**src/rtl/z_pkg.sv**
```systemverilog
// Shared definitions for the Z-axis move sequencer.
// - STEP_W / SPEED_W : widths of the step count and half-period speed fields
// - ENTRY_W          : width of one queued command, {steps, speed}
// - state_t          : sequencer FSM encoding (IDLE, ISSUE, RUN, HALT)
package z_pkg;

    localparam int STEP_W  = 32;
    localparam int SPEED_W = 32;
    localparam int ENTRY_W = STEP_W + SPEED_W;

    typedef enum logic [1:0] {
        IDLE  = 2'd0,
        ISSUE = 2'd1,
        RUN   = 2'd2,
        HALT  = 2'd3
    } state_t;

endpackage

```
**src/rtl/z_cmd_fifo.sv**
```systemverilog
// Synchronous command FIFO for queued Z moves.
// Ports:
// - clk, rst     : clock, synchronous active-high reset (empties the FIFO)
// - push, din    : write request and data; taken when not full, or when full
//                  and a pop happens in the same cycle
// - pop          : read request; the head (dout) advances when not empty
// - flush        : synchronous clear, dominates push and pop
// - dout         : current head entry (combinational read)
// - full, empty  : status from pointers carrying one extra wrap bit
module z_cmd_fifo
    import z_pkg::*;
#(
    parameter int DEPTH = 8,
    parameter int WIDTH = ENTRY_W
) (
    input  logic             clk,
    input  logic             rst,
    input  logic             push,
    input  logic             pop,
    input  logic             flush,
    input  logic [WIDTH-1:0] din,
    output logic [WIDTH-1:0] dout,
    output logic             full,
    output logic             empty
);

    localparam int AW = $clog2(DEPTH);

    logic [WIDTH-1:0] mem [DEPTH];
    logic [AW:0]      wr_ptr;
    logic [AW:0]      rd_ptr;
    logic             do_push;
    logic             do_pop;

    assign empty   = (wr_ptr == rd_ptr);
    assign full    = (wr_ptr[AW] != rd_ptr[AW]) && (wr_ptr[AW-1:0] == rd_ptr[AW-1:0]);
    assign dout    = mem[rd_ptr[AW-1:0]];

    // A full FIFO frees its head slot in the same cycle when popped.
    assign do_push = push && (!full || pop) && !flush;
    assign do_pop  = pop && !empty && !flush;

    always_ff @(posedge clk) begin
        if (do_push) begin
            mem[wr_ptr[AW-1:0]] <= din;
        end
    end

    always_ff @(posedge clk) begin
        if (rst || flush) begin
            wr_ptr <= '0;
            rd_ptr <= '0;
        end else begin
            if (do_push) begin
                wr_ptr <= wr_ptr + 1'b1;
            end
            if (do_pop) begin
                rd_ptr <= rd_ptr + 1'b1;
            end
        end
    end

endmodule

```
**src/rtl/z_move_sequencer.sv**
```systemverilog
// Queues Z-axis move commands and issues them one at a time to the stepper
// driver, tracking completion and halting (with queue flush) on early stops.
// Ports:
// - clk, rst                 : clock, synchronous active-high reset
// - cmd_valid/ready/steps/speed : command push interface
// - clear_fault              : pulse that leaves HALT
// - stepper_driving          : driver busy flag
// - stepper_step_out         : driver remaining signed steps
// - stepper_step_in/speed    : registered move parameters to the driver
// - start_driving            : level start request, high only in ISSUE
// - busy, fault              : status
// - fault_remaining          : remaining steps captured at abort
// - moves_done               : completed move count (wraps)
// - state                    : FSM state for observation
// Handshake: a command is taken on a rising edge where cmd_valid and
// cmd_ready are both high; cmd_ready never depends on cmd_valid.
module z_move_sequencer
    import z_pkg::*;
#(
    parameter int DEPTH       = 8,
    parameter int ACK_TIMEOUT = 16
) (
    input  logic               clk,
    input  logic               rst,
    input  logic               cmd_valid,
    output logic               cmd_ready,
    input  logic [STEP_W-1:0]  cmd_steps,
    input  logic [SPEED_W-1:0] cmd_speed,
    input  logic               clear_fault,
    input  logic               stepper_driving,
    input  logic [STEP_W-1:0]  stepper_step_out,
    output logic [STEP_W-1:0]  stepper_step_in,
    output logic [SPEED_W-1:0] stepper_speed,
    output logic               start_driving,
    output logic               busy,
    output logic               fault,
    output logic [STEP_W-1:0]  fault_remaining,
    output logic [15:0]        moves_done,
    output state_t             state
);

    localparam int CW = $clog2(ACK_TIMEOUT + 1);

    state_t               state_next;
    logic [ENTRY_W-1:0]   head;
    logic [STEP_W-1:0]    head_steps;
    logic [SPEED_W-1:0]   head_speed;
    logic                 fifo_full;
    logic                 fifo_empty;
    logic                 push;
    logic                 pop;
    logic                 flush;
    logic                 load;
    logic                 count_done;
    logic                 cap_timeout;
    logic                 cap_remain;
    logic [CW-1:0]        ack_cnt;

    assign head_steps = head[ENTRY_W-1:SPEED_W];
    assign head_speed = head[SPEED_W-1:0];

    assign cmd_ready     = (state != HALT) && (!fifo_full || pop);
    assign push          = cmd_valid && cmd_ready;
    assign start_driving = (state == ISSUE);
    assign fault         = (state == HALT);
    assign busy          = !fifo_empty || (state != IDLE);

    z_cmd_fifo #(
        .DEPTH (DEPTH),
        .WIDTH (ENTRY_W)
    ) u_fifo (
        .clk   (clk),
        .rst   (rst),
        .push  (push),
        .pop   (pop),
        .flush (flush),
        .din   ({cmd_steps, cmd_speed}),
        .dout  (head),
        .full  (fifo_full),
        .empty (fifo_empty)
    );

    always_comb begin
        state_next  = state;
        pop         = 1'b0;
        load        = 1'b0;
        count_done  = 1'b0;
        cap_timeout = 1'b0;
        cap_remain  = 1'b0;
        case (state)
            IDLE: begin
                if (!fifo_empty) begin
                    pop = 1'b1;
                    // Magnitude bits zero: the driver would ignore it, so
                    // retire it here without a handshake.
                    if (head_steps[STEP_W-2:0] == '0) begin
                        count_done = 1'b1;
                    end else begin
                        load       = 1'b1;
                        state_next = ISSUE;
                    end
                end
            end
            ISSUE: begin
                if (stepper_driving) begin
                    state_next = RUN;
                end else if (ack_cnt == CW'(ACK_TIMEOUT - 1)) begin
                    cap_timeout = 1'b1;
                    state_next  = HALT;
                end
            end
            RUN: begin
                if (!stepper_driving) begin
                    if (stepper_step_out[STEP_W-2:0] == '0) begin
                        count_done = 1'b1;
                        state_next = IDLE;
                    end else begin
                        cap_remain = 1'b1;
                        state_next = HALT;
                    end
                end
            end
            HALT: begin
                if (clear_fault) begin
                    state_next = IDLE;
                end
            end
            default: state_next = IDLE;
        endcase
    end

    // Queue is dropped on the cycle HALT is entered; HALT itself refuses pushes.
    assign flush = (state_next == HALT) && (state != HALT);

    always_ff @(posedge clk) begin
        if (rst) begin
            state           <= IDLE;
            stepper_step_in <= '0;
            stepper_speed   <= '0;
            fault_remaining <= '0;
            moves_done      <= '0;
            ack_cnt         <= '0;
        end else begin
            state <= state_next;
            if (load) begin
                stepper_step_in <= head_steps;
                stepper_speed   <= (head_speed == '0) ? SPEED_W'(1) : head_speed;
            end
            if (cap_timeout) begin
                fault_remaining <= stepper_step_in;
            end else if (cap_remain) begin
                fault_remaining <= stepper_step_out;
            end
            if (count_done) begin
                moves_done <= moves_done + 16'd1;
            end
            if (state == ISSUE) begin
                ack_cnt <= ack_cnt + CW'(1);
            end else begin
                ack_cnt <= '0;
            end
        end
    end

endmodule

```
**config.mk**
```make
export PLATFORM = ihp-sg13g2
export DESIGN_NAME = z_move_sequencer
export DESIGN_NICKNAME = d
export VERILOG_FILES = /design/src/rtl/z_pkg.sv /design/src/rtl/z_cmd_fifo.sv /design/src/rtl/z_move_sequencer.sv
export SDC_FILE = /design/constraint.sdc
export NUM_CORES = 1
export LEC_CHECK = 0
export BUFFER_PORTS_ARGS = -buffer_cell sg13g2_buf_2
export CAP_MARGIN = 20
export CORE_MARGIN = 24
export CORE_UTILIZATION = 45
export DETAILED_ROUTE_END_ITERATION = 8
export PLACE_DENSITY = 0.66
export REMOVE_ABC_BUFFERS = 1
export SYNTH_ARGS = -nofsm -noshare
export SYNTH_HDL_FRONTEND = slang
export SYNTH_SLANG_ARGS = --single-unit
```
**constraint.sdc**
```tcl
create_clock -name clk -period 4 [get_ports clk]
set_input_delay 0.8 -clock clk [delete_from_list [all_inputs] [get_ports clk]]
set_output_delay 0.8 -clock clk [all_outputs]
set_load 0.01 [all_outputs]
```
==> results of run 1 <==
==> layout by cell type, fill, tap and decap left out, drive strengths merged <==
cell type / synthesis / final
or4: 1 / 1
mux4: 128 / 128
nor3: 104 / 104
tiehi: 1 / 642
and2: 3 / 3
inv: 9 / 9
xor2: 9 / 9
nor2b: 79 / 79
xnor2: 6 / 6
nand2b: 7 / 7
a21o: 2 / 2
a21oi: 21 / 21
nand2: 11 / 11
a221oi: 2 / 2
nor2: 168 / 168
nor4: 22 / 22
or3: 1 / 1
nand3: 10 / 10
buf: 225 / 540
nand3b: 1 / 1
mux2: 621 / 621
and4: 4 / 4
dfrbpq: 642 / 642
nand4: 9 / 9
o21ai: 5 / 5
or2: 3 / 3
and3: 3 / 3
==> sequential cells by signal, summed over array words and instances, names as in the netlist, named ones only <==
name and count:
u_fifo.mem 512, fault_remaining 32, state 2, stepper_speed 32, u_fifo.wr_ptr 4, stepper_step_in 32
moves_done 16, u_fifo.rd_ptr 4, ack_cnt 5
==> worst min-delay path: stages (launching register included) <==
cell and delay [ns]:
sg13g2_dfrbpq_1 0.17, sg13g2_nand2_1 0.04, sg13g2_a21oi_1 0.05
==> kinds of logic (layout without fill, tap and decap cells) <==
kind of cell / after synthesis / in the layout / share of synthesized area
XOR/XNOR: 15 / 15 / 0.00385
flip-flops: 642 / 642 / 0.557
multiplexers: 749 / 749 / 0.286
buffers and inverters: 234 / 549 / 0.0688
AND/OR/NAND/NOR: 426 / 426 / 0.0786
AO/OA/AOI/OAI: 30 / 30 / 0.00604
other: 1 / 642 / 0.000128
==> Yosys cell counts, drive strengths merged (10+ instances only) <==
master / n / share of area
nor2b: 79 / 0.016
nand3: 10 / 0.0016
nor4: 22 / 0.0069
nor2: 168 / 0.022
mux4: 128 / 0.086
dfrbpq: 642 / 0.56
mux2: 621 / 0.20
nor3: 104 / 0.025
buf: 225 / 0.068
a21oi: 21 / 0.0042
nand2: 11 / 0.0015
==> layout make-up <==
type	instances	area (um2)	share of cell area
Multi-Input combinational cell	1220	21100	0.320
Tie cell	642	4660	0.0705
Inverter	9	49.0	0.000741
Timing Repair Buffer	426	3610	0.0546
Sequential cell	642	31500	0.476
Clock buffer	114	5170	0.0783
==> through the flow <==
step | setup slack [ns] | power [uW]
after floorplan | -3.90 | 15300
after global placement | 0.766 | 15900
after detailed placement | 0.735 | 16100
after CTS | 0.832 | 22200
after global routing | 0.605 | 22900
final | 0.969 | 22100
==> metal layers <==
metal / GRT usage / vias up
Metal1: - / 9408
Metal2: 0.198 / 8245
Metal3: 0.135 / 143
Metal4: 0 / 0
Metal5: 0 / -
==> worst min-delay path by stage <==
stage / depth (start not counted) / slack (ns) / endpoint
after floorplan: 2 / 0.27 / ack_cnt[4]
after global placement: 2 / 0.29 / ack_cnt[4]
after detailed placement: 2 / 0.29 / ack_cnt[4]
after CTS: 2 / 0.30 / ack_cnt[4]
after global routing: 2 / 0.31 / stepper_speed[12]
final: 2 / 0.30 / ack_cnt[4]
==> power by group <==
group          total, uW  switching [uW]  internal, uW
logic               4140            1800          2340
clock network       6130            1990          4130
registers          11800             703         11100
total              22100            4500         17600
==> run summary, run 1 <==
The run finished, with violations left. The final reports fail on max-fanout violations. TritonCTS built the clock tree.

The tools report the summed area of non-filler cells in the final layout as 0.0661 mm2. The later pin in the worst-skew pair is clocked with a latency of 0.35 ns. The detail route stage leaves a number of antenna-violating nets equal to 0. Setup repair after global routing left no endpoint under its margin.

The Metal4 wire length came out at 774 um. Setup total negative slack on the finished layout was measured at 0 ns. The count of standard-cell rows came out at 93. The synthesized netlist occupies a cell area of 0.0565 mm2. In this run, synthesis produced a sequential element count of 642. The data arrival at the endpoint of the critical path is 3.24 ns.

The clock period could shrink to 3.03 ns. Total die area: 0.162 mm2. The worst slew slack as a fraction of its limit is 0.778.

The per-cell routed wire length was 33.4 um; the biggest fanout along the worst timing path was 8. Synthesis instantiated 38 different standard cells from the library. The tools report the type of element capturing the critical path as a flop.

The highest layer touched by signal routing is Metal4. The count of max-cap constraint violations is 0, and the static leakage is 4.12 uW. The flow inserted 0 tap cells. For this run, the leading register cell type out of synthesis is sg13g2_dfrbpq_1. Entering global routing, the biggest net connects 17 pins.

The final setup violation count was 0; the data required time of the worst path was 4.21 ns. The worst setup path is launched from a flop. The number of antenna repair diodes was 0; the sequential area share after synthesis was 0.557. In this run, post-CTS repair resized a total of 0 instances.

The floorplan step defined a core boundary enclosing 0.125 mm2. The worst setup path is of the reg2reg kind. Routability-driven placement finished with a final weighted congestion of 0.530. The logs give 0 for the initial antenna violation count and 0.0609 mm2 for the post-detailed-placement cell area.

In the detailed route, the total length drawn on Metal3 is 46,600 um. Dividing the detail-routed via count by the number of cells gives 5.83. The worst voltage drop across the vdd grid came out at 0.00465 V. Clock tree synthesis inserted a total of 98 buffers.

Count of H-tree levels built during CTS: 4. The origin of the worst min-delay path was ack_cnt[4]. The tools report the residual DRC count as 0. The tools report the utilization after layout as 0.531. The count of buffers added on input and output ports is 218. The critical path goes through buf_4, buf_4, buf_1, buf_2, mux4_1, mux2_1, nor4_1, buf_1, nand4_1, o21ai_1, nor2_1, nor3_1. The detailed router put a total of 54,700 um of wire on Metal2.

Relative to the synthesized area, the layout overhead comes to 17.0%. The logs give 3 for the clock tree buffer depth and 1 for the count of synthesis-stage warnings from yosys. The final wirelength came out at 102,000 um. The share of cells above drive strength 1 is 0.167. The horizontal extent of the die came out at 402 um. The initial core utilization was 0.454; the total via count in the routed design was 17,800.

Synthesis handed over a netlist of 2,097 instances. For the pin with the worst max-slew slack, the measured transition is 0.557 ns. The number of pins with negative max-slew slack in the final report came out at 0. 219 I/O pins were placed.

The number of nets in the layout is 3,140. Worst hold-check path type: reg2reg. The critical path contains buffers and inverters numbering 5 combined. The run gives 153,000 um as the global-route wire length before repair. On the critical path the largest part of the delay comes from buffers and inverters.

The number of global-route vias before repair was 19,800. The largest incremental delay on the critical path was 0.39 ns. The number of cells on the worst reg-to-reg path came out at 12.

Power spread over the standard cell area amounts to 334 mW/mm2. Counting buffers and inverters, the worst setup path is 12 cells deep. For the aggregate global-route resource usage, the log shows 0.0818. The endpoint of the worst register-to-register path is stepper_speed[0]. Once layout is complete, the cells apart from fillers number 3,053. Clock-pin slew was measured on the worst setup and hold paths at 0.03 ns.

Fill cells in the final layout number 6,364. Timing would allow up to 0.330 GHz. A synthesized cell averages 26.9 um2. Hold timing on the final database bottoms out at a slack of 0.298 ns. The max-fanout violation count is 1, and the clock skew after layout is 0.0120 ns. The tools report the cell count after placement as 2,939. The number of detailed-routing iterations run before antenna repair is 4, and the chip height is 402 um. The DRC violation total after the first TritonRoute iteration is 666, and the total overflow reported by the global router is 0. The number of hold-slack violations in the final timing report is 0. The critical path ends at stepper_speed[0].

The root buffer cell chosen for the clock tree is sg13g2_buf_16. The wire-length estimate of the detail-placed layout is 78,200 um. The buffers inserted during post-CTS setup optimization is 0, and the setup slack of the worst register-to-register path is 0.97 ns. The tools report the number of sinks on the clock net as 642.

Cell with the largest stage delay on the worst path: sg13g2_buf_1. After clock tree synthesis, the flow added hold-fix buffers numbering 0. Share of the cycle needed by the critical path after routing: 0.758.
(Power assumes the default switching activity.)
==> run 2: changes to the inputs <==
--- a/config.mk
+++ b/config.mk
@@ -5,12 +5,13 @@
 export SDC_FILE = /design/constraint.sdc
 export NUM_CORES = 1
 export LEC_CHECK = 0
+export ABC_AREA = 1
 export BUFFER_PORTS_ARGS = -buffer_cell sg13g2_buf_2
 export CAP_MARGIN = 20
 export CORE_MARGIN = 24
 export CORE_UTILIZATION = 45
 export DETAILED_ROUTE_END_ITERATION = 8
-export PLACE_DENSITY = 0.66
+export PLACE_DENSITY = 0.68
 export REMOVE_ABC_BUFFERS = 1
 export SYNTH_ARGS = -nofsm -noshare
 export SYNTH_HDL_FRONTEND = slang
==> constraint.sdc (replaced) <==
create_clock -name clk -period 2.5 [get_ports clk]
set_input_delay 0.5 -clock clk [delete_from_list [all_inputs] [get_ports clk]]
set_output_delay 0.5 -clock clk [all_outputs]
set_load 0.01 [all_outputs]
==> run 2 against run 1 <==
- the run still ends with max-fanout violations unresolved
- synthesized cell count increased by 74%
- sequential power grew 58%
- setup slack lost 0.84 ns
- via count up 50%
- clock power increased by 61%
- wire length is 24% higher
- die area grew 4.4%
- total power grew 64%
- design area grew 9.7%
- global-route usage rose by 1.3 points
- non-clock buffer count grew 297
- largest power group unchanged
==> run summary, run 2 <==
Cell-by-cell listing of the critical path: buf_8, buf_8, buf_2, nor2_1, nand3b_1, nand3_1, nand2_2, nand2_2, nor2_2, nand2_2, nor2_2, nand2_2, nand2_2, nand2_2, a21oi_2, buf_1, nand4_1, buf_2, buf_4, buf_1, nand2_1, nand2_1 (was buf_4, buf_4, buf_1, buf_2, mux4_1, mux2_1, nor4_1, buf_1, nand4_1, o21ai_1, nor2_1, nor3_1). The number of cells on the worst reg-to-reg path was 22 (was 12). The run gives 3 (unchanged) as the clock tree buffer depth. Setup repair after global routing could not meet its margin everywhere. The time the final worst path needs with I/O delays and setup is 2.38 ns (was 3.03 ns), and the share of the cycle needed by the critical path after routing is 0.950 (was 0.758). The run gives 27,200 (was 19,800) as the number of global-route vias before repair. Synth top cells by count: sg13g2_nand2_1 (765), sg13g2_dfrbpq_1 (642), sg13g2_o21ai_1 (602) (was sg13g2_dfrbpq_1 (642), sg13g2_mux2_1 (621), sg13g2_nor2_1 (165)). The run gives 6 (was 4) as the number of detailed-routing iterations run before antenna repair. The sequential area share after synthesis was 0.530 (was 0.557). Critical setup path kind: reg2reg (unchanged).

The tools report the origin of the worst min-delay path as ack_cnt[0] (was ack_cnt[4]). The HPWL after detailed placement was 98,200 um (was 78,200 um); the total die area was 0.169 mm2 (was 0.162 mm2). The run gives 0.455 (was 0.454) as the initial core utilization. The tools report the number of tap cells added at floorplan as 0 (unchanged). The share of cells above drive strength 1 works out to 0.154 (was 0.167). The logs give 219 (unchanged) for the top-level I/O count and 1,286 (was 666) for the DRC violation total after the first TritonRoute iteration. The max-fanout violation count came out at 1 (unchanged). The horizontal extent of the die was 411 um (was 402 um). Endpoint of the worst register-to-register path: u_fifo.mem[2][13] (was stepper_speed[0]).

The tools report the final cell count without fillers as 4,844 (was 3,053). The number of antenna repair diodes was 0 (unchanged). The most repeated library cell on the critical path was sg13g2_nand2_2. The area of the placeable core is 0.130 mm2 (was 0.125 mm2), and the Metal2 track demand over resource is 0.221 (was 0.198).

The per-cell routed wire length came out at 26.1 um (was 33.4 um). Chip height: 411 um (was 402 um). The logs give 0.811 (was 0.778) for the worst slew slack as a fraction of its limit and 0 (unchanged) for the residual DRC count. The most common cell after layout, fill and taps aside is sg13g2_nand2_1. The power per unit of standard cell area is 500 mW/mm2 (was 334 mW/mm2). The final worst setup slack is 0.124 ns (was 0.969 ns), and the flip-flop count of the largest register, all copies and words added is 512 (unchanged). The layer carrying the most global-route usage was Metal2 (unchanged). The tools report the final wirelength as 127,000 um (was 102,000 um). The pin count of the biggest net entering global routing came out at 17 (unchanged). The largest incremental delay on the critical path was 0.22 ns (was 0.39 ns); the clock latency of the later-clocked register in the worst-skew pair was 0.35 ns (about the same). Sink of the worst hold path: ack_cnt[0] (was ack_cnt[4]).

The pin slew with the least headroom to its limit is 0.473 ns (was 0.557 ns). Failing checks: max-fanout violations (unchanged). The port buffer count is 218 (unchanged), and the number of hold-slack violations in the final timing report is 0 (unchanged).

The number of filler cells placed in the layout is 7,140 (was 6,364). The critical path startpoint category is a flop (unchanged). The cell with the largest stage delay on the worst path was sg13g2_dfrbpq_2 (was sg13g2_buf_1). The biggest area consumer among synthesized cells is sg13g2_dfrbpq_1 (unchanged). The tools report the placer congestion estimate as 0.599 (was 0.530). The number of clock buffers inserted by TritonCTS is 98 (unchanged). For the count of distinct cell types in the synthesized netlist, the log shows 34 (was 38).

The tools report the total via count in the routed design as 26,700 (was 17,800). The type of element capturing the critical path was a flop (unchanged). Count of max-cap constraint violations: 0 (unchanged). TritonCTS built the clock tree. The biggest fanout along the worst timing path was 8 (unchanged); the number of sinks on the clock net was 642 (unchanged).

Mean instance size in the synthesized netlist: 16.3 um2 (was 26.9 um2). The number of standard cells after synthesis was 3,643 (was 2,097); the initial antenna violation count was 0 (unchanged). The worst hold-check path type was reg2reg (unchanged).

The data arrival at the endpoint of the critical path was 2.60 ns (was 3.24 ns). The routing usage on Metal4 came out at 0.000712 (was 0). The count of buffering cells on the critical path with inverters included is 7 (was 5).

The tools report the global-route wire length before repair as 191,000 um (was 153,000 um). The run gives 0.0163 V (was 0.00465 V) as the worst voltage drop across the vdd grid. The critical path's top delay family was simple AND/OR/NAND/NOR gates (was buffers and inverters).

Cell types occupying the most area after synthesis: sg13g2_dfrbpq_1 (53%), sg13g2_nand2_1 (9.4%), sg13g2_o21ai_1 (9.2%), sg13g2_nand3_1 (4.7%), sg13g2_a21oi_1 (4.4%) (was sg13g2_dfrbpq_1 (56%), sg13g2_mux2_1 (20%), sg13g2_mux4_1 (8.6%), sg13g2_buf_8 (2.6%), sg13g2_nor2_1 (2.1%)). The run gives 4 (unchanged) as the count of H-tree levels built during CTS. The post-detailed-route via-to-cell ratio works out to 5.51 (was 5.83). Metal3 routing resource usage after global routing: 0.163 (was 0.135). The data required time of the worst path came out at 2.73 ns (was 4.21 ns).

Library cell used as clock root buffer: sg13g2_buf_16 (unchanged). The post-detailed-placement cell area was 0.0667 mm2 (was 0.0609 mm2); the clock skew after layout was 0.0113 ns (was 0.0120 ns). The number of storage elements in the synthesis netlist was 642 (unchanged). For the number of nets in the layout, the log shows 4,931 (was 3,140).

The number of hold buffers added after CTS was 0 (unchanged); the residual antenna-violating net count after detailed routing was 0 (unchanged). The clock-pin slew of the registers on the worst-case setup and hold paths is 0.03 ns (about the same), and the total overflow reported by the global router is 0 (unchanged). The area added between synthesis and finish came out at 22.1% (was 17.0%).

The fraction of synthesized cell area taken by the top area cell type works out to 0.530 (was 0.557). The most frequently used cell type in the post-synthesis netlist is sg13g2_nand2_1 (was sg13g2_dfrbpq_1). Leading cell types in the layout, fill and taps excluded: sg13g2_nand2_1 (746), sg13g2_tiehi (642), sg13g2_dfrbpq_1 (639) (was sg13g2_dfrbpq_1 (642), sg13g2_tiehi (642), sg13g2_mux2_1 (621)).

The logs give 1 (unchanged) for the count of synthesis-stage warnings from yosys and 4,711 (was 2,939) for the cell count after placement. The run finished, with violations left. The summed area of non-filler cells in the final layout came out at 0.0725 mm2 (was 0.0661 mm2). The static leakage was 4.06 uW (was 4.12 uW); the aggregate global-route resource usage was 0.0947 (was 0.0818).

The worst-case setup slack after placement was -0.216 ns (was 0.735 ns); the number of pins with negative max-slew slack in the final report was 0 (unchanged). The highest attainable clock frequency is 0.421 GHz (was 0.330 GHz). The number of cells on the worst hold path is 1 (was 2), and the cell area after synthesis is 0.0593 mm2 (was 0.0565 mm2). Commonest register cell after synthesis: sg13g2_dfrbpq_1 (unchanged). The setup slack of the worst register-to-register path is 0.12 ns (was 0.97 ns), and the count of standard-cell rows is 95 (was 93). The final setup violation count was 0 (unchanged).
==> run 2: cell type report <==
type	instances	area, um2	area share
clock buffer	114	5170	0.0713
inverter	247	1370	0.0189
multi-input combinational	2476	21600	0.298
sequential	642	31500	0.434
tie	642	4660	0.0643
timing repair buffer	723	8200	0.113
==> run 2: layer usage <==
| layer | wire length (um) | vias to the layer above | share of wire |
|---|---|---|---|
| Metal4 | 2310 | 0 | 0.018 |
| Metal2 | 64800 | 12100 | 0.51 |
| Metal3 | 59500 | 382 | 0.47 |
| Metal1 | - | 14200 | - |
| Metal5 | 0 | - | 0 |
==> run 2: kinds of logic (layout without fill, tap and decap cells) <==
group | Yosys count | in the layout | synth area share
buffers and inverters | 524 | 1084 | 0.107
DFF | 642 | 642 | 0.530
and+or+nand+nor | 1569 | 1569 | 0.223
xor gates and xnor gates | 10 | 10 | 0.00245
other | 1 | 642 | 0.000122
AOI/OAI and AO/OA | 897 | 897 | 0.138
==> run 2: worst max path at each step <==
| stage | from | to | cells after the start |
|---|---|---|---|
| floorplan | flop | u_fifo.mem[0][0] | 15 |
| global placement | stepper_step_out[5] | u_fifo.mem[5][12] | 14 |
| detailed placement | flop | u_fifo.mem[5][12] | 21 |
| CTS | flop | u_fifo.mem[4][17] | 20 |
| global route | flop | u_fifo.mem[2][13] | 22 |
| finish | flop | u_fifo.mem[2][13] | 22 |
==> run 2: what timing repair did <==
action / CTS / global route
setup buffers: 2 / 17
pin swaps: 1 / 28
endpoints found under the setup margin: 519 / 528
resized for setup: 6 / 92
==> run 2: through the flow <==
step	setup TNS, ns	util	hold WS, ns	total power (uW)
global route	-0.824	0.556	0.268	37800
detailed placement	-55.32	0.512	0.264	26200
global placement	-1.38	0.512	0.261	26000
floorplan	-2629.72	-	0.245	23000
finish	0	0.556	0.270	36200
CTS	0	0.552	0.248	36100
==> run 2: worst register-to-register path, stage delays in order (launching register included) <==
cell and delay (ns):
sg13g2_dfrbpq_2 0.22, sg13g2_buf_8 0.12, sg13g2_buf_8 0.09, sg13g2_buf_2 0.09, sg13g2_nor2_1 0.06, sg13g2_nand3b_1 0.08, sg13g2_nand3_1 0.12, sg13g2_nand2_2 0.07
sg13g2_nand2_2 0.05, sg13g2_nor2_2 0.11, sg13g2_nand2_2 0.08, sg13g2_nor2_2 0.09, sg13g2_nand2_2 0.06, sg13g2_nand2_2 0.05, sg13g2_nand2_2 0.07, sg13g2_a21oi_2 0.16
sg13g2_buf_1 0.13, sg13g2_nand4_1 0.11, sg13g2_buf_2 0.12, sg13g2_buf_4 0.13, sg13g2_buf_1 0.15, sg13g2_nand2_1 0.05, sg13g2_nand2_1 0.05
==> run 2: where the power goes <==
group / switching (uW) / internal, uW
Combinational: 4430 / 3320
Sequential: 941 / 17700
Clock: 3250 / 6610
Total: 8620 / 27600
